$ cat config.mk
export PLATFORM = asap7
export DESIGN_NAME = lct_l1a_match
export DESIGN_NICKNAME = d
export VERILOG_FILES = /design/src/rtl/dmb_lct_pkg.sv /design/src/rtl/lct_age_entry.sv /design/src/rtl/lct_l1a_match.sv
export SDC_FILE = /design/constraint.sdc
export NUM_CORES = 1
export LEC_CHECK = 0
export BUFFER_PORTS_ARGS = -buffer_cell BUFx2_ASAP7_75t_R
export CAP_MARGIN = 20
export CORE_MARGIN = 2
export CORE_UTILIZATION = 45
export CORNER = BC
export CTS_CLUSTER_SIZE = 20
export DETAILED_ROUTE_END_ITERATION = 8
export PLACE_DENSITY = 0.7
export RECOVER_POWER = 25
export SLEW_MARGIN = 30
export SYNTH_ARGS = -nofsm -noshare
export SYNTH_HDL_FRONTEND = slang
export SYNTH_HIERARCHICAL = 1
export SYNTH_MINIMUM_KEEP_SIZE = 0
export SYNTH_SLANG_ARGS = --single-unit
export TNS_END_PERCENT = 20
$ cat constraint.sdc
# times in ps, capacitances in fF
create_clock -name CLK -period 290 [get_ports CLK]
set_input_delay 14.5 -clock CLK [delete_from_list [all_inputs] [get_ports CLK]]
set_output_delay 14.5 -clock CLK [all_outputs]
set_load 10 [all_outputs]
$ cat src/rtl/dmb_lct_pkg.sv
// Shared definitions for the LCT / L1A matching logic.
//   DEF_DEPTH  default number of pending-LCT entries
//   DEF_WIN_W  default width of the match window and of each age counter
//   pend_w()   width needed to hold a pending count of 0..depth
package dmb_lct_pkg;

    localparam int DEF_DEPTH = 4;
    localparam int DEF_WIN_W = 4;

    function automatic int pend_w(input int depth);
        return $clog2(depth + 1);
    endfunction

endpackage

$ cat src/rtl/lct_age_entry.sv
// One pending-LCT slot: a valid bit plus an age counter that counts clocks
// since the LCT was captured and sticks at all-ones instead of wrapping.
//   CLK       system clock, rising edge
//   RST_N     synchronous active-low reset (empties the slot)
//   clr       empty the slot
//   load      fill the slot with load_age (takes effect over the counting)
//   load_age  age written on load
//   valid     slot holds an LCT
//   age       clocks since the LCT was captured (saturating)
module lct_age_entry
    import dmb_lct_pkg::*;
#(
    parameter int WIN_W = DEF_WIN_W
) (
    input  logic             CLK,
    input  logic             RST_N,
    input  logic             clr,
    input  logic             load,
    input  logic [WIN_W-1:0] load_age,
    output logic             valid,
    output logic [WIN_W-1:0] age
);

    always_ff @(posedge CLK) begin
        if (!RST_N || clr) begin
            valid <= 1'b0;
            age   <= '0;
        end else if (load) begin
            valid <= 1'b1;
            age   <= load_age;
        end else if (valid && (age != '1)) begin
            age <= age + WIN_W'(1);
        end
    end

endmodule

$ cat src/rtl/lct_l1a_match.sv
// Matches level-1 accepts against delayed LCT pulses. Each LCT rising edge
// queues an entry; an L1A within WIN clocks of the oldest entry consumes it.
// Entries that reach WIN clocks unmatched are dropped from the head.
//   CLK          system clock, rising edge
//   RST_N        synchronous active-low reset
//   LCT          delayed LCT level; its rising edge is the event
//   L1A          level-1 accept pulse
//   WIN          match window in clocks, 0 disables matching
//   L1A_MATCH    pulse: L1A consumed a pending LCT
//   L1A_NOMATCH  pulse: L1A found nothing in the window
//   LCT_EXPIRED  pulse: oldest LCT aged out unmatched
//   LCT_OVF      pulse: LCT dropped because the queue was full
//   PENDING      number of queued entries
//   MATCH_CNT    saturating count of L1A_MATCH pulses
module lct_l1a_match
    import dmb_lct_pkg::*;
#(
    parameter int DEPTH = DEF_DEPTH,
    parameter int WIN_W = DEF_WIN_W
) (
    input  logic                      CLK,
    input  logic                      RST_N,
    input  logic                      LCT,
    input  logic                      L1A,
    input  logic [WIN_W-1:0]          WIN,
    output logic                      L1A_MATCH,
    output logic                      L1A_NOMATCH,
    output logic                      LCT_EXPIRED,
    output logic                      LCT_OVF,
    output logic [pend_w(DEPTH)-1:0]  PENDING,
    output logic [7:0]                MATCH_CNT
);

    localparam int PW = pend_w(DEPTH);

    // Queue is kept compacted: slot 0 is the oldest entry, valid slots are
    // 0..PENDING-1. The extra slot DEPTH is a permanently empty pad so the
    // shift logic can read slot i+1 without a range special case.
    logic             lct_q;
    logic             lct_evt;
    logic [DEPTH:0]   valid_ext;
    logic [WIN_W-1:0] age_ext [DEPTH+1];
    logic [DEPTH-1:0] ent_load;
    logic [DEPTH-1:0] ent_clr;
    logic [WIN_W-1:0] ent_load_age [DEPTH];
    logic [PW-1:0]    pend_q;
    logic [PW-1:0]    app_idx;
    logic [WIN_W:0]   head_k;
    logic [WIN_W:0]   win_x;
    logic             head_inwin, head_old;
    logic             match_head, match_new, nomatch;
    logic             expire, remove, full, evt_live, append, overflow;

    for (genvar g = 0; g < DEPTH; g++) begin : g_ent
        lct_age_entry #(.WIN_W(WIN_W)) u_ent (
            .CLK      (CLK),
            .RST_N    (RST_N),
            .clr      (ent_clr[g]),
            .load     (ent_load[g]),
            .load_age (ent_load_age[g]),
            .valid    (valid_ext[g]),
            .age      (age_ext[g])
        );
    end

    assign valid_ext[DEPTH] = 1'b0;
    assign age_ext[DEPTH]   = '0;

    assign lct_evt = LCT && !lct_q;

    // The stored age lags by one: an entry loaded with 0 on its LCT edge
    // has been waiting k clocks at the edge where it reads k-1.
    assign head_k = {1'b0, age_ext[0]} + {{WIN_W{1'b0}}, 1'b1};
    assign win_x  = {1'b0, WIN};

    assign head_inwin = valid_ext[0] && (head_k < win_x);
    assign head_old   = valid_ext[0] && !(head_k < win_x);

    // An L1A on the same edge as an LCT edge matches that LCT directly
    // (k=0) when nothing older is queued; the LCT is then never queued.
    assign match_head = L1A && head_inwin;
    assign match_new  = L1A && lct_evt && !valid_ext[0] && (WIN != '0);
    assign nomatch    = L1A && !match_head && !match_new;

    // head_old and head_inwin are exclusive, so a match always wins.
    assign expire   = head_old;
    assign remove   = match_head || expire;
    assign full     = (pend_q == PW'(DEPTH));
    assign evt_live = lct_evt && !match_new;
    assign append   = evt_live && (!full || remove);
    assign overflow = evt_live && full && !remove;
    assign app_idx  = remove ? (pend_q - PW'(1)) : pend_q;

    always_comb begin
        ent_load = '0;
        ent_clr  = '0;
        for (int i = 0; i < DEPTH; i++) begin
            ent_load_age[i] = '0;
        end
        for (int i = 0; i < DEPTH; i++) begin
            if (remove) begin
                // Shift toward the head; the moved entry still ages this clock.
                if (valid_ext[i+1]) begin
                    ent_load[i]     = 1'b1;
                    ent_load_age[i] = (age_ext[i+1] == '1) ? age_ext[i+1]
                                                           : age_ext[i+1] + WIN_W'(1);
                end else begin
                    ent_clr[i] = 1'b1;
                end
            end
            if (append && (app_idx == PW'(i))) begin
                ent_load[i]     = 1'b1;
                ent_clr[i]      = 1'b0;
                ent_load_age[i] = '0;
            end
        end
    end

    always_ff @(posedge CLK) begin
        if (!RST_N) begin
            // lct_q resets high so a level held through reset is not an edge.
            lct_q       <= 1'b1;
            pend_q      <= '0;
            L1A_MATCH   <= 1'b0;
            L1A_NOMATCH <= 1'b0;
            LCT_EXPIRED <= 1'b0;
            LCT_OVF     <= 1'b0;
            MATCH_CNT   <= 8'd0;
        end else begin
            lct_q       <= LCT;
            pend_q      <= pend_q + PW'(append) - PW'(remove);
            L1A_MATCH   <= match_head || match_new;
            L1A_NOMATCH <= nomatch;
            LCT_EXPIRED <= expire;
            LCT_OVF     <= overflow;
            if ((match_head || match_new) && (MATCH_CNT != 8'hFF)) begin
                MATCH_CNT <= MATCH_CNT + 8'd1;
            end
        end
    end

    assign PENDING = pend_q;

endmodule
$ cat asap7_excerpts/config.mk
# Some lines of asap7/config.mk
# The design's config.mk overrides what is set with ?=.
export DONT_USE_CELLS          = *x1p*_ASAP7* *xp*_ASAP7*
export DONT_USE_CELLS          += SDF* ICG*
export IO_PLACER_H             ?= M4
export IO_PLACER_V             ?= M5
export MIN_ROUTING_LAYER       ?= M2
export MIN_CLK_ROUTING_LAYER   ?= M4
export MAX_ROUTING_LAYER       ?= M7
$ cat asap7_excerpts/tech.lef
# Some lines of asap7/lef/asap7_tech_1x_201209.lef
LAYER M1
  TYPE ROUTING ;
  DIRECTION VERTICAL ;
  PITCH 0.036 ;
  WIDTH 0.018 ;
END M1
LAYER M2
  TYPE ROUTING ;
  DIRECTION HORIZONTAL ;
  WIDTH 0.018 ;
  PITCH 0.045 0.036 ;
END M2
LAYER M3
  TYPE ROUTING ;
  DIRECTION VERTICAL ;
  PITCH 0.036 ;
  WIDTH 0.018 ;
END M3
LAYER M4
  TYPE ROUTING ;
  DIRECTION HORIZONTAL ;
  PITCH 0.048 ;
  WIDTH 0.024 ;
END M4
LAYER M5
  TYPE ROUTING ;
  DIRECTION VERTICAL ;
  PITCH 0.048 ;
  WIDTH 0.024 ;
END M5
LAYER M6
  TYPE ROUTING ;
  DIRECTION HORIZONTAL ;
  PITCH 0.064 ;
  WIDTH 0.032 ;
END M6
LAYER M7
  TYPE ROUTING ;
  DIRECTION VERTICAL ;
  PITCH 0.064 ;
  WIDTH 0.032 ;
  TYPE ROUTING ;
  DIRECTION VERTICAL ;
END M7
# Some lines of asap7/lef/asap7sc7p5t_28_R_1x_220121a.lef
SITE asap7sc7p5t
  CLASS CORE ;
  SIZE 0.054 BY 0.270 ;
END asap7sc7p5t
$ cat asap7_excerpts/setRC.tcl
# Some lines of asap7/setRC.tcl
# Resistance in kohm and capacitance in fF, per um of wire. Final timing uses extracted values instead.
set_layer_rc -layer M2 -resistance 4.62311E-02 -capacitance 1.84542E-01
set_layer_rc -layer M3 -resistance 3.63251E-02 -capacitance 1.53955E-01
set_layer_rc -layer M4 -resistance 2.03083E-02 -capacitance 1.89434E-01
set_layer_rc -layer M5 -resistance 1.93005E-02 -capacitance 1.71593E-01
set_layer_rc -layer M6 -resistance 1.18619E-02 -capacitance 1.76146E-01
set_layer_rc -layer M7 -resistance 1.25311E-02 -capacitance 1.47030E-01
set_wire_rc -signal -resistance 3.23151E-02 -capacitance 1.73323E-01
set_wire_rc -clock -resistance 5.13971E-02 -capacitance 1.44549E-01
$ cat asap7_excerpts/cells.lib
/* Parts of the Liberty data used for synthesis and timing (excerpt, values as in the source). It
   holds, for a selection of cell families, the type with the most instances after synthesis of run
   1. It also covers part of the worst setup path after synthesis of run 1. Some of that path's arcs
   have their delay table, in full. Units and nominal conditions, the same in each file, are given
   once. Other cells, attributes and tables are omitted. */
/* asap7/lib/NLDM/asap7sc7p5t_INVBUF_RVT_FF_nldm_220122.lib.gz */
library (asap7sc7p5t_INVBUF_RVT_FF_nldm_211120) {
  delay_model : table_lookup;
  capacitive_load_unit (1,ff);
  leakage_power_unit : "1pW";
  time_unit : "1ps";
  voltage_unit : "1V";
  nom_temperature : 0;
  nom_voltage : 0.77;
  operating_conditions (PVT_0P77V_0C) {
    process : 1;
    temperature : 0;
    voltage : 0.77;
  }
  lu_table_template (delay_template_7x7_x1) {
    variable_1 : input_net_transition;
    variable_2 : total_output_net_capacitance;
  }
  cell (INVx1_ASAP7_75t_R) {
    area : 0.04374;
    leakage_power () {
      value : 32.6162;
    }
    pin (Y) {
      direction : output;
      function : "!A";
      timing () {
        related_pin : "A";
        timing_sense : negative_unate;
        timing_type : combinational;
        cell_fall (delay_template_7x7_x1) {
          index_1 ("5, 10, 20, 40, 80, 160, 320");
          index_2 ("0.72, 1.44, 2.88, 5.76, 11.52, 23.04, 46.08");
          values ( \
            "4.69356, 6.37879, 9.72935, 16.3992, 29.7051, 56.2699, 109.458", \
            "5.91043, 7.93671, 11.3697, 17.9746, 31.2557, 57.8164, 110.967", \
            "7.4414, 10.1602, 14.3589, 21.2492, 34.4354, 61.0358, 114.182", \
            "9.35102, 13.0167, 18.6943, 27.2499, 40.9069, 67.4718, 120.526", \
            "11.6061, 16.525, 24.021, 35.6269, 53.035, 80.1167, 133.667", \
            "14.0438, 20.6049, 30.6629, 45.8437, 69.4384, 104.651, 159.314", \
            "15.9662, 24.7547, 38.2493, 58.9832, 90.5531, 137.12, 207.424" \
          );
        }
      }
    }
    pin (A) {
      direction : input;
      capacitance : 0.683716;
      rise_capacitance : 0.683678;
      fall_capacitance : 0.683716;
    }
  }
}
/* asap7/lib/NLDM/asap7sc7p5t_OA_RVT_FF_nldm_211120.lib.gz */
library (asap7sc7p5t_OA_RVT_FF_nldm_211120) {
  cell (OA21x2_ASAP7_75t_R) {
    area : 0.10206;
    leakage_power () {
      value : 118.393;
    }
    pin (Y) {
      direction : output;
      function : "(A1 * B) + (A2 * B)";
    }
    pin (A1) {
      direction : input;
      capacitance : 0.618357;
      rise_capacitance : 0.61012;
      fall_capacitance : 0.618357;
    }
    pin (A2) {
      direction : input;
      capacitance : 0.64849;
      rise_capacitance : 0.64849;
      fall_capacitance : 0.648421;
    }
    pin (B) {
      direction : input;
      capacitance : 0.636321;
      rise_capacitance : 0.636321;
      fall_capacitance : 0.629252;
    }
  }
}
/* asap7/lib/NLDM/asap7sc7p5t_SIMPLE_RVT_FF_nldm_211120.lib.gz */
library (asap7sc7p5t_SIMPLE_RVT_FF_nldm_250407) {
  lu_table_template (delay_template_7x7) {
    variable_1 : input_net_transition;
    variable_2 : total_output_net_capacitance;
  }
  cell (AND2x2_ASAP7_75t_R) {
    area : 0.08748;
    cell_leakage_power : 91.3895;
    leakage_power () {
      value : 91.3895;
    }
    pin (Y) {
      direction : output;
      function : "(A * B)";
    }
    pin (A) {
      direction : input;
      capacitance : 0.565527;
      rise_capacitance : 0.565527;
      fall_capacitance : 0.554236;
    }
    pin (B) {
      direction : input;
      capacitance : 0.577011;
      rise_capacitance : 0.576139;
      fall_capacitance : 0.577011;
    }
  }
  cell (AND5x2_ASAP7_75t_R) {
    area : 0.2916;
    pin (Y) {
      direction : output;
      function : "(A * B * C * D * E)";
      timing () {
        related_pin : "D";
        timing_sense : positive_unate;
        timing_type : combinational;
        cell_rise (delay_template_7x7) {
          index_1 ("5, 10, 20, 40, 80, 160, 320");
          index_2 ("5.76, 11.52, 23.04, 46.08, 92.16, 184.32, 368.64");
          values ( \
            "35.7028, 44.7814, 60.9425, 91.6865, 152.499, 273.962, 516.817", \
            "36.7205, 45.7916, 61.9749, 92.7058, 153.518, 274.973, 517.808", \
            "38.3119, 47.3859, 63.571, 94.3073, 155.121, 276.579, 519.412", \
            "40.7251, 49.857, 66.0272, 96.7995, 157.612, 279.085, 521.926", \
            "43.8366, 53.1216, 69.5145, 100.393, 161.228, 282.671, 525.494", \
            "47.8755, 57.3034, 73.8144, 104.893, 165.951, 287.387, 530.262", \
            "51.7123, 61.6117, 78.4196, 109.616, 170.697, 292.464, 535.357" \
          );
        }
      }
    }
    pin (A) {
      direction : input;
      capacitance : 1.08663;
      rise_capacitance : 1.08328;
      fall_capacitance : 1.08663;
    }
    pin (B) {
      direction : input;
      capacitance : 1.0386;
      rise_capacitance : 1.0386;
      fall_capacitance : 1.00759;
    }
    pin (C) {
      direction : input;
      capacitance : 1.07039;
      rise_capacitance : 1.07039;
      fall_capacitance : 1.03911;
    }
    pin (D) {
      direction : input;
      capacitance : 1.03709;
      rise_capacitance : 1.03709;
      fall_capacitance : 1.00225;
    }
    pin (E) {
      direction : input;
      capacitance : 1.02537;
      rise_capacitance : 1.02537;
      fall_capacitance : 0.990492;
    }
  }
}
/* asap7/lib/NLDM/asap7sc7p5t_SEQ_RVT_FF_nldm_220123.lib */
library (asap7sc7p5t_SEQ_RVT_FF_nldm_220123) {
  cell (DFFHQNx1_ASAP7_75t_R) {
    area : 0.2916;
    leakage_power () {
      value : 150.698;
    }
    pin (QN) {
      direction : output;
      function : "IQN";
    }
    pin (CLK) {
      direction : input;
      capacitance : 0.52201;
      rise_capacitance : 0.517449;
      fall_capacitance : 0.52201;
    }
    pin (D) {
      direction : input;
      capacitance : 0.62135;
      rise_capacitance : 0.62135;
      fall_capacitance : 0.619256;
    }
    ff (IQN,IQNN) {
      clocked_on : "CLK";
      next_state : "!D";
    }
  }
}
Word level (Yosys, flattened, before mapping):

Index checks and enable logic that the tools add are counted.

* register bits after elaboration: 36
* bits of input ports: 8
* output and inout port bits: 15
* logic and storage cells: 120

* $add $sub $neg: 9
* $lt $le $gt $ge: 1
* equality and inequality tests: 12
* multiplexer cells: 40
* reduce and logical (&&, ||, !) cells: 43

Operators with widths (number)
* 4-bit two-way mux: 18
* 1-bit logical AND: 22
* 1-bit two-way mux: 21
* 4-bit by 1-bit adder with 4-bit output, second input constant: 4
* 4-bit != test, second input constant: 4
* 4-bit equality test, second input constant: 3
* 8-bit by 1-bit adder with 8-bit output, second input constant: 1
* 1-bit logical NOT: 8
* 8-bit != test, second input constant: 1
* 1-bit logical OR: 7
* 3-bit by 2-bit equality test with 1-bit output, second input constant: 2
* 2-bit nonzero test: 3
* 4-bit by 1-bit adder with 5-bit output, second input constant: 1
* 5-bit by 4-bit less-than comparator with 1-bit output: 1
* 4-bit nonzero test: 1
* 3-bit by 1-bit adder with 3-bit output: 1
* 3-bit by 1-bit equality test with 1-bit output, second input constant: 1
* 3-bit equality test, second input constant: 1
* 3-bit logical NOT: 1
* 3-bit two-way mux: 1
* 3-bit by 1-bit subtractor with 3-bit output: 1
* 3-bit by 1-bit subtractor with 3-bit output, second input constant: 1
* 2-bit OR reduction: 1

Depth between registers and ports, before layout:

Gate-level depths: netlist of run 1.

* word-level depth: 12
* gate-level depth with buffers: 13
* depth with buffers taken out: 12

By module:

The synthesis of run 1 kept the hierarchy.

By module, submodules not included
* lct_l1a_match: times used 1, cells each 183, area each 20.164 µm², sequential area each 4.666 µm²
* lct_age_entry: times used 4, cells each 34, area each 4.607 µm², sequential area each 1.458 µm²

Worst setup path after synthesis of run 1:

OpenSTA, ideal clock, no wires.

* path type: reg-to-reg
* start point: register g_ent[0].u_ent.age[0]
* end point: register g_ent[1].u_ent.age[2]
* setup time: 15.1 ps
* arrival time: 291.1 ps
* required time: 274.9 ps
* slack: -16.2 ps
* stages on the path, launching flop included: 14
* path buffers: 2
* period minus slack after synthesis: 306.2 ps
* cells stage by stage: DFFHQNx1 INVx2 INVx1 OA211x2 AO222x2 NAND2x1 AND3x4 BUFx3 AND3x4 AOI21x1 BUFx6f INVx5 AND5x2 OA31x2

* longest elaborated chain between the ends: 10
* elaborated cells between the ends (all ways): 21
* classes of those cells: 1 x add/sub; 1 x order compare; 1 x eq/ne; 8 x mux; 10 x reduce/logical

Ends and longest elaborated chain
* from (decl): RTL line lct_age_entry.sv:21 `output logic [WIN_W-1:0] age`
* from (signal assigned): RTL line lct_age_entry.sv:30 `age <= load_age;`
* from (signal assigned): RTL line lct_age_entry.sv:32 `age <= age + WIN_W'(1);`
* 4-bit by 1-bit adder with 5-bit output *: RTL line lct_l1a_match.sv:73 `assign head_k = {1'b0, age_ext[0]} + {{WIN_W{1'b0}}, 1'b1};`
* 5-bit by 4-bit less-than comparator with 1-bit output *: RTL line lct_l1a_match.sv:76, lct_l1a_match.sv:77
* 1-bit logical AND / 1-bit logical NOT (equally long branches): RTL line lct_l1a_match.sv:76, lct_l1a_match.sv:77
* 1-bit logical AND, on equally long branches: RTL line lct_l1a_match.sv:81, lct_l1a_match.sv:77
* 1-bit logical OR *: RTL line lct_l1a_match.sv:87 `assign remove = match_head || expire;`
* 3-bit two-way mux / 1-bit logical OR (equally long branches): RTL line lct_l1a_match.sv:92, lct_l1a_match.sv:90
* 3-bit by 1-bit equality test with 1-bit output / 1-bit logical AND (equally long branches): RTL line lct_l1a_match.sv:111, lct_l1a_match.sv:90
* 1-bit logical AND: RTL line lct_l1a_match.sv:111 `if (append && (app_idx == PW'(i))) begin`
* 1-bit two-way mux *: RTL line lct_l1a_match.sv:111
* via ent_clr[1]: RTL line lct_l1a_match.sv:44 `logic [DEPTH-1:0] ent_clr;`
* 1-bit logical OR *: RTL line lct_age_entry.sv:25 `if (!RST_N || clr) begin`
* to (signal assigned): RTL line lct_age_entry.sv:30
* to (signal assigned): RTL line lct_age_entry.sv:32
* to (decl): RTL line lct_age_entry.sv:21

Mark *: on every way through the listed nets, which the timed path passes. The rest lies on a longest branch.
A chain may end at the register's enable or synchronous reset.

Final worst setup path of run 1:

* start point: register g_ent[0].u_ent.age[2]
* end point: register pend_q[2], in the netlist PENDING[2]

* longest elaborated chain between the ends: 9
* elaborated cells between the ends (all ways): 11
* classes of those cells: 3 x add/sub; 1 x order compare; 7 x reduce/logical

Ends and longest elaborated chain
* 4-bit by 1-bit adder with 5-bit output *: RTL line lct_l1a_match.sv:73
* 5-bit by 4-bit less-than comparator with 1-bit output *: RTL line lct_l1a_match.sv:76, lct_l1a_match.sv:77
* 1-bit logical AND / 1-bit logical NOT (equally long branches): RTL line lct_l1a_match.sv:76, lct_l1a_match.sv:77
* 1-bit logical AND, on equally long branches: RTL line lct_l1a_match.sv:81, lct_l1a_match.sv:77
* 1-bit logical OR *: RTL line lct_l1a_match.sv:87
* 1-bit logical OR: RTL line lct_l1a_match.sv:90 `assign append = evt_live && (!full || remove);`
* 1-bit logical AND: RTL line lct_l1a_match.sv:90
* 3-bit by 1-bit adder with 3-bit output: RTL line lct_l1a_match.sv:131 `pend_q <= pend_q + PW'(append) - PW'(remove);`
* 3-bit by 1-bit subtractor with 3-bit output *: RTL line lct_l1a_match.sv:131
* to (signal assigned): RTL line lct_l1a_match.sv:131
* to (decl): RTL line lct_l1a_match.sv:46 `logic [PW-1:0] pend_q;`

Every way passes the cells marked *; elsewhere a longest branch is shown, timed or not.

Use of the excerpt's cells after synthesis of run 1:

Cells by type
* INVx1: number 41, area 1.793 µm²
* DFFHQNx1: number 36, area 10.498 µm²
* AND2x2: number 25, area 2.187 µm²
* OA21x2: number 22, area 2.245 µm²
* AND5x2: number 4, area 1.166 µm²
* other types (36): number 191, area 20.704 µm²
* all cells: number 319, area 38.593 µm²

Worst setup path after synthesis of run 1, arc by arc:

OpenSTA, ideal clock, no wires.

* path type: reg-to-reg
* launch clock arrival: 0.0 ps

Arc by arc
* DFFHQNx1: arc CLK to QN, edges rise to fall, slew at the input 0.0 ps, fanout 5, load capacitance 4.23 fF, cell delay 44.2 ps, output arrival 44.2 ps
* INVx2: arc A to Y, edges fall to rise, slew at the input 31.1 ps, fanout 5, load capacitance 3.87 fF, cell delay 15.2 ps, output arrival 59.4 ps
* INVx1: arc A to Y, edges rise to fall, slew at the input 18.7 ps, fanout 4, load capacitance 2.39 fF, cell delay 12.6 ps, output arrival 72.0 ps
* OA211x2: arc A2 to Y, edges fall to fall, slew at the input 15.8 ps, fanout 1, load capacitance 0.65 fF, cell delay 23.8 ps, output arrival 95.8 ps
* AO222x2: arc C1 to Y, edges fall to fall, slew at the input 9.3 ps, fanout 3, load capacitance 2.77 fF, cell delay 32.0 ps, output arrival 127.8 ps
* NAND2x1: arc B to Y, edges fall to rise, slew at the input 14.8 ps, fanout 3, load capacitance 3.04 fF, cell delay 15.9 ps, output arrival 143.7 ps
* AND3x4: arc B to Y, edges rise to rise, slew at the input 23.4 ps, fanout 5, load capacitance 4.01 fF, cell delay 25.2 ps, output arrival 169.0 ps
* BUFx3: arc A to Y, edges rise to rise, slew at the input 12.3 ps, fanout 10, load capacitance 7.33 fF, cell delay 19.7 ps, output arrival 188.7 ps
* AND3x4: arc B to Y, edges rise to rise, slew at the input 17.8 ps, fanout 2, load capacitance 1.93 fF, cell delay 22.1 ps, output arrival 210.8 ps
* AOI21x1: arc B to Y, edges rise to fall, slew at the input 8.9 ps, fanout 1, load capacitance 1.33 fF, cell delay 7.6 ps, output arrival 218.3 ps
* BUFx6f: arc A to Y, edges fall to fall, slew at the input 17.8 ps, fanout 8, load capacitance 8.59 fF, cell delay 18.7 ps, output arrival 237.0 ps
* INVx5: arc A to Y, edges fall to rise, slew at the input 10.9 ps, fanout 4, load capacitance 3.39 fF, cell delay 6.5 ps, output arrival 243.5 ps
* AND5x2: arc D to Y, edges rise to rise, slew at the input 7.4 ps, fanout 1, load capacitance 1.16 fF, cell delay 28.9 ps, output arrival 272.5 ps
* OA31x2: arc A3 to Y, edges rise to rise, slew at the input 11.7 ps, fanout 1, load capacitance 0.62 fF, cell delay 18.6 ps, output arrival 291.1 ps

* arrival time: 291.1 ps
* required time: 274.9 ps
* slack: -16.2 ps

==> summary.txt, run 1 <==
Outcome
  – Status: finished clean

Worst hold path
  – Hold Path Sink: L1A_NOMATCH
  – Worst min path class: in -> reg
  – HP Start: RST_N
  – Hold Path Depth: 2

Setup path
  – Worst-path maximum fanout: 5
  – Crit Path Class: reg -> reg
  – Reg2reg start: g_ent[0].u_ent/age[2]
  – Worst Path Arrival: 313 ps
  – Worst EP required: 322 ps
  – RR Endpoint: PENDING[2]
  – Crit start category: flop
  – Crit. End Element: flop
  – Reg-to-reg slack, setup: 9 ps
  – Reg2Reg Depth: 12

Routing
  – Final WL: 675 um
  – Post-route DRC violation count: 0
  – ANT nets after route: 0
  – Iter 0 DRT Violations: 73
  – WL/cell: 1.56 um
  – Vias/cell: 6.41
  – Drt pass-1 iters: 4
  – Via count: 2769

Clocking
  – Maximum root-to-sink buffer count: 2
  – Reg clk slew, reported paths: 26 ps
  – CTS Root Cell: BUFx2
  – H-tree depth: 2
  – Insertion delay of the later-clocked pin in the worst-skew pair: 39 ps
  – Post-CTS setup buffers: 0
  – TritonCTS clock tree: built
  – Sink Count: 36
  – Total CTS buffers: 5

STA
  – Final setup viols: 0
  – RSZ-0062 raised after global routing: false
  – Fin crit share: 96.9%
  – Slew Limit Fails: 0
  – Clk_skew: 3.50 ps
  – Worst-Margin Slew: 58.1 ps
  – Final TNS setup: 0 ps
  – Final hold violations: 0
  – Tmin final: 281 ps
  – Slew HR: 81.9%
  – Maximum clock rate: 3.56 GHz

Power
  – Total power draw: 0.000389 W
  – PwrDens: 8820 nW/um^2
  – Seq pwr share: 51.0%
  – LEAKAGE: 30.2 nW
  – Clock group share of total power: 30.9%
  – Internal: 0.000276 W
  – Sw Share: 28.9%
  – Sw power: 0.000112 W
  – Peak supply drop: 0.00262 V
  – Logic pwr share: 18.1%

Place
  – Port Buf Inserts: 22
  – Final GP Congestion: 0.560
  – Hpwl dp: 540 um

Logic synthesis
  – Most numerous cell in the Yosys netlist: INVx1
  – Synthesized area: 38.6 um^2
  – Sequential-to-total area share from yosys stat: 27.2%
  – Synth cell count leaders: INVx1 (41), DFFHQNx1 (36), AND2x2 (25)
  – Ys async rst share: 0%
  – Yosys top cell by area: DFFHQNx1
  – Synth Warn #: 36
  – Cells after synthesis: 319
  – Mapped Avg Cell Area: 0.121 um^2
  – Synth top area share: 27.2%
  – Top_reg_cell synth: DFFHQNx1
  – Yosys reg bits: 36
  – Dominant cells by area after synthesis: DFFHQNx1 (27%), OA21x2 (5.8%), AND2x2 (5.7%)
  – Distinct cells, synth: 41

Global routing
  – First-pass GRT wire length: 1150 um
  – Vias in the first global route: 2691
  – Gr ovfl total: 0
  – GR Util All Layers: 4.73%
  – Pin count of the biggest net entering global routing: 18

Final layout
  – Fin nets: 374
  – Register Area: 10.5 um^2
  – Number of fill cells: 464
  – Multi-input gate area: 23.8 um^2
  – Layout area overhead: 14.2%
  – Fraction of layout cells with a size suffix above 1: 45.9%
  – Ant. Diodes: 0

Run
  – Max Cap Violations: 0

Die
  – Io pins: 23
  – Initial Utilization: 47.2%
  – Total die area: 176 um^2
  – Die H: 13.3 um
  – Core ar.: 81.8 um^2
  – Std-Cell Rows: 33
  – Die width: 13.3 um
[timing repair]
| item | in CTS | in global routing |
|---|---|---|
| setup endpoints to repair | 0 | 0 |
| gates resized for setup | 0 | 0 |
| hold endpoints to repair | 2 | 0 |
| hold buffers | 2 | 0 |
[critical path, cell delays in order, from the launching register on]
cell and delay (ps):
DFFHQNx1 44, INVx2 11, INVx2 7, OA211x2 25, AO222x2 33, NAND2x2 11, AND3x4 24, XNOR2x2 23
NOR2x1 10, FAx1 20, XNOR2x2 29, XNOR2x2 20, AND2x2 14
[metrics by stage]
step | std cells | util (%) | area [um^2] | hold slack (ps) | setup slack, ps
global placement | 422 | 52.8 | 43.2 | 34.0 | 9.52
finish | 432 | 53.9 | 44.1 | 1.40 | 9.11
detailed placement | 422 | 52.8 | 43.2 | 34.2 | 6.85
floorplan | 322 | - | 38.9 | 14.0 | -6.01
CTS | 432 | 53.9 | 44.1 | 1.30 | 10.0
global route | 432 | 53.9 | 44.1 | 0.777 | 0.808
[worst max-delay path by stage]
stage	from	to	slack, ps	cells after the start
2_1_floorplan	g_ent[0].u_ent/age[0]	g_ent[2].u_ent/age[2]	-6	13
3_3_place_gp	g_ent[0].u_ent/age[2]	g_ent[0].u_ent/age[2]	10	11
3_5_place_dp	g_ent[0].u_ent/age[2]	g_ent[0].u_ent/age[2]	7	11
4_1_cts	g_ent[0].u_ent/age[2]	g_ent[0].u_ent/age[2]	10	11
5_1_grt	g_ent[0].u_ent/age[2]	PENDING[2]	0.8	12
6_report	g_ent[0].u_ent/age[2]	PENDING[2]	9	12
[flip-flops by register name, indices dropped and copies added (netlist names)]
signal / cells
g_ent.u_ent/age: 16
MATCH_CNT: 8
g_ent.u_ent/valid: 4
PENDING: 3
L1A_MATCH: 1
L1A_NOMATCH: 1
LCT_EXPIRED: 1
LCT_OVF: 1
lct_q: 1
[routing by layer]
layer / part of all wire, % / global-route usage (%) / routed length, um / up-vias
M7: 0 / 0 / 0 / -
M6: 0 / 0 / 0 / 0
M5: 3.6 / 1.32 / 24 / 0
M4: 5.3 / 1.47 / 36 / 26
M3: 49 / 9.55 / 334 / 82
M2: 41 / 10.6 / 279 / 1476
M1: - / - / - / 1185
[final cells by class]
cell class                 count  share of cell area (%)
multi-input combinational    211                    54.1
sequential                    36                    23.8
timing repair buffer          45                    8.27
inverter                      62                    7.41
tap                           66                    4.37
clock buffer                   7                    1.52
tie                            4                   0.397
clock inverter                 1                   0.165
[cells in the final DEF, fill, tap and decap left out, drive strengths merged, types with 4 or more instances in the layout]
| master | n |
|---|---|
| AND3 | 20 |
| AO32 | 5 |
| AND2 | 25 |
| AND4 | 8 |
| AO21 | 15 |
| TIELO | 4 |
| NAND2 | 10 |
| OR2 | 6 |
| AOI211 | 8 |
| AND5 | 5 |
| NAND3 | 6 |
| OR3 | 18 |
| INV | 63 |
| NOR2 | 17 |
| OR4 | 7 |
| BUF | 52 |
| DFFHQN | 36 |
| XNOR2 | 5 |
| OA211 | 14 |
| OA21 | 22 |
| AOI21 | 9 |
| OA31 | 4 |
[cell families after synthesis]
| logic type | after synthesis | share of synthesized area, % |
|---|---|---|
| buf+inv | 71 | 11.1 |
| fa+ha+maj | 1 | 0.529 |
| other cells | 1 | 0.113 |
| simple gates | 123 | 33.3 |
| flops | 36 | 27.2 |
| compound gates | 82 | 25.7 |
| xor+xnor | 5 | 2.08 |
[power groups by stage]
| stage | registers, W | logic (W) | clock network, W |
|---|---|---|---|
| after floorplan | 0.000205 | 0.0000568 | 0 |
| after global placement | 0.000206 | 0.0000697 | 0 |
| after detailed placement | 0.000206 | 0.0000700 | 0 |
| after CTS | 0.000198 | 0.0000707 | 0.000122 |
| after global routing | 0.000199 | 0.0000737 | 0.000128 |
| final | 0.000198 | 0.0000705 | 0.000120 |
Power figures use the tool's default switching activity.
==> run 2: changes to the inputs <==
--- a/config.mk
+++ b/config.mk
@@ -5,14 +5,14 @@
 export SDC_FILE = /design/constraint.sdc
 export NUM_CORES = 1
 export LEC_CHECK = 0
-export BUFFER_PORTS_ARGS = -buffer_cell BUFx2_ASAP7_75t_R
 export CAP_MARGIN = 20
 export CORE_MARGIN = 2
 export CORE_UTILIZATION = 45
 export CORNER = BC
 export CTS_CLUSTER_SIZE = 20
 export DETAILED_ROUTE_END_ITERATION = 8
-export PLACE_DENSITY = 0.7
+export DONT_BUFFER_PORTS = 1
+export PLACE_DENSITY = 0.67
 export RECOVER_POWER = 25
 export SLEW_MARGIN = 30
 export SYNTH_ARGS = -nofsm -noshare
==> run 2 against run 1 <==
  * Final cell count is 2.3% lower
  * Via count increased by 1.6%
  * Critical path depth did not move
  * Setup slack worse by 5.7 ps
  * Sequential share of layout area increased by 0.19 points
  * Sequential power hardly changed
  * Clock skew grew 0.64 ps
  * Count of clock-buffer cells in the layout unchanged
  * Global-route usage fell by 0.081 points
  * Combinational power is 2% lower
  * Largest cell class unchanged
  * Largest power group unchanged
==> summary.txt, run 2 (synthesis gave the netlist of run 1 again) <==
Setup path
  – Worst-path maximum fanout: 4 (was 5)
  – Reg2Reg Depth: 12 (unchanged)
  – Reg-to-reg slack, setup: 3 ps (was 9 ps)
  – Crit start category: flop (unchanged)
  – Crit. End Element: flop (unchanged)
  – RR Endpoint: PENDING[2] (unchanged)
  – Reg2reg start: g_ent[0].u_ent/age[0] (was g_ent[0].u_ent/age[2])
  – Worst EP required: 322 ps (about the same)
  – Crit Path Class: reg -> reg (unchanged)
  – Worst Path Arrival: 319 ps (was 313 ps)

STA
  – Slew Limit Fails: 0 (unchanged)
  – Final setup viols: 0 (unchanged)
  – Clk_skew: 4.14 ps (was 3.50 ps)
  – Slew HR: 70.3% (was 81.9%)
  – Worst-Margin Slew: 94.9 ps (was 58.1 ps)
  – Final worst slack: 3.46 ps (was 9.11 ps)
  – RSZ-0062 raised after global routing: true (was false)
  – Final TNS setup: 0 ps (unchanged)
  – Fin crit share: 98.8% (was 96.9%)
  – Maximum clock rate: 3.49 GHz (was 3.56 GHz)
  – Worst hold slack: 2.66 ps (was 1.40 ps)
  – Tmin final: 287 ps (was 281 ps)
  – Final hold violations: 0 (unchanged)

Place
  – Final GP Congestion: 0.581 (was 0.560)
  – Placed instance area: 41.8 um^2 (was 43.2 um^2)
  – Post-placement worst setup slack: -4.02 ps (was 6.85 ps)
  – Hpwl dp: 527 um (was 540 um)
  – Port Buf Inserts: 0 (was 22)

Die
  – Die H: 13.3 um (unchanged)
  – Initial Utilization: 47.2% (unchanged)
  – Std-Cell Rows: 33 (unchanged)
  – Io pins: 23 (unchanged)
  – Core ar.: 81.8 um^2 (unchanged)
  – Total die area: 176 um^2 (unchanged)
  – Die width: 13.3 um (unchanged)

Routing
  – Vias/cell: 6.66 (was 6.41)
  – ANT nets after route: 0 (unchanged)
  – Via count: 2812 (was 2769)
  – Final WL: 688 um (was 675 um)
  – Post-route DRC violation count: 0 (unchanged)
  – Drt pass-1 iters: 2 (was 4)
  – Iter 0 DRT Violations: 67 (was 73)
  – WL/cell: 1.63 um (was 1.56 um)

Clocking
  – Maximum root-to-sink buffer count: 2 (unchanged)
  – Total CTS buffers: 5 (unchanged)
  – TritonCTS clock tree: built (unchanged)
  – CTS Root Cell: BUFx2 (unchanged)
  – H-tree depth: 2 (unchanged)
  – Insertion delay of the later-clocked pin in the worst-skew pair: 41 ps (was 39 ps)
  – Sink Count: 36 (unchanged)
  – Reg clk slew, reported paths: 29 ps (was 26 ps)

Global routing
  – Vias in the first global route: 2550 (was 2691)
  – First-pass GRT wire length: 1130 um (was 1150 um)
  – Gr ovfl total: 0 (unchanged)
  – GR Util All Layers: 4.65% (was 4.73%)
  – Pin count of the biggest net entering global routing: 18 (unchanged)

Worst hold path
  – Hold Path Sink: lct_q (was L1A_NOMATCH)
  – HP Start: LCT (was RST_N)
  – Worst min path class: in -> reg (unchanged)
  – Hold Path Depth: 3 (was 2)

Final layout
  – Ant. Diodes: 0 (unchanged)
  – Register name with the most flops: g_ent.u_ent/age (unchanged)
  – Commonest non-fill, non-tap cell in the layout: INVx1 (unchanged)
  – Fraction of layout cells with a size suffix above 1: 44.9% (was 45.9%)
  – Design Area, Final: 43.8 um^2 (was 44.1 um^2)
  – Top Registers: g_ent.u_ent/age: 16 flops, MATCH_CNT: 8 flops, g_ent.u_ent/valid: 4 flops (unchanged)
  – Max reg flops: 16 (unchanged)
  – Most frequent cells in the layout: INVx1 (40), DFFHQNx1 (34), AND2x2 (25), OA21x2 (22), BUFx3 (22) (was INVx1 (40), DFFHQNx1 (36), BUFx2 (30), AND2x2 (25), OA21x2 (22))
  – Fin nets: 364 (was 374)
  – Layout area overhead: 13.6% (was 14.2%)

Run
  – Max Cap Violations: 0 (unchanged)

Power
  – PwrDens: 9860 nW/um^2 (was 8820 nW/um^2)
  – LEAKAGE: 30.2 nW (about the same)
  – Peak supply drop: 0.00313 V (was 0.00262 V)

Outcome
  – Status: finished clean (unchanged)
-- run 2: cell count changes in the layout (fill, tap and decap cells not counted), sizes merged --
| cell | previous run | this run |
|---|---|---|
| BUF | 52 | 42 |
-- run 2: layout make-up --
| class | instances | area (um^2) |
|---|---|---|
| Fill cell | 434 | 38.0 |
| Multi-Input combinational cell | 211 | 23.8 |
| Sequential cell | 36 | 10.5 |
| Inverter | 62 | 3.27 |
| Timing Repair Buffer | 35 | 3.02 |
| Tap cell | 66 | 1.92 |
| Clock buffer | 7 | 1.04 |
| Tie cell | 4 | 0.175 |
| Clock inverter | 1 | 0.0729 |
-- run 2: how the worst max path moves through the flow --
stage                          startpoint                     to  slack [ps]  cells after the start
floorplan           g_ent[0].u_ent/age[0]  g_ent[2].u_ent/age[2]          -6                     13
global placement    g_ent[0].u_ent/age[0]  g_ent[0].u_ent/age[2]          -2                     11
detailed placement  g_ent[0].u_ent/age[1]             PENDING[2]          -4                     12
CTS                 g_ent[0].u_ent/age[0]             PENDING[2]           6                     12
global route        g_ent[0].u_ent/age[0]             PENDING[2]          -3                     12
finish              g_ent[0].u_ent/age[0]             PENDING[2]           3                     12
-- run 2: report_power, final --
part	internal (W)	total, W	switching [W]
clock network	0.0000944	0.000165	0.0000710
registers	0.000193	0.000198	0.00000565
logic	0.0000312	0.0000689	0.0000377
-- run 2: what timing repair did --
action / 4_1_cts / 5_1_grt
hold endpoints to repair: 32 / 0
setup buffers: 2 / 0
setup endpoints to repair: 2 / 1
pin swaps: 0 / 0
hold buffers: 10 / 0
resized for setup: 2 / 0
-- run 2: per-layer routing --
metal | vias to the layer above | GRT usage (%) | wire length, um
M4 | 26 | 1.34 | 32
M2 | 1526 | 10.3 | 291
M3 | 92 | 9.45 | 337
M7 | - | 0 | 0
M1 | 1166 | - | -
M6 | 0 | 0 | 0
M5 | 2 | 1.41 | 28
-- run 2: critical path: stages (launching register included) --
cell	delay, ps
DFFHQNx2	49
INVx2	12
INVx2	9
OA211x2	23
AO222x2	33
NAND2x2	12
AND3x4	24
XNOR2x2	23
NOR2x1	10
FAx1	20
XNOR2x2	29
XNOR2x2	20
AND2x2	14
-- run 2: stage by stage --
| stage | std cells | power, W | util (%) |
|---|---|---|---|
| after floorplan | 322 | 0.000262 | - |
| after global placement | 402 | 0.000270 | 51.1 |
| after detailed placement | 402 | 0.000270 | 51.1 |
| after CTS | 422 | 0.000433 | 53.6 |
| after global routing | 422 | 0.000442 | 53.6 |
| final | 422 | 0.000432 | 53.6 |
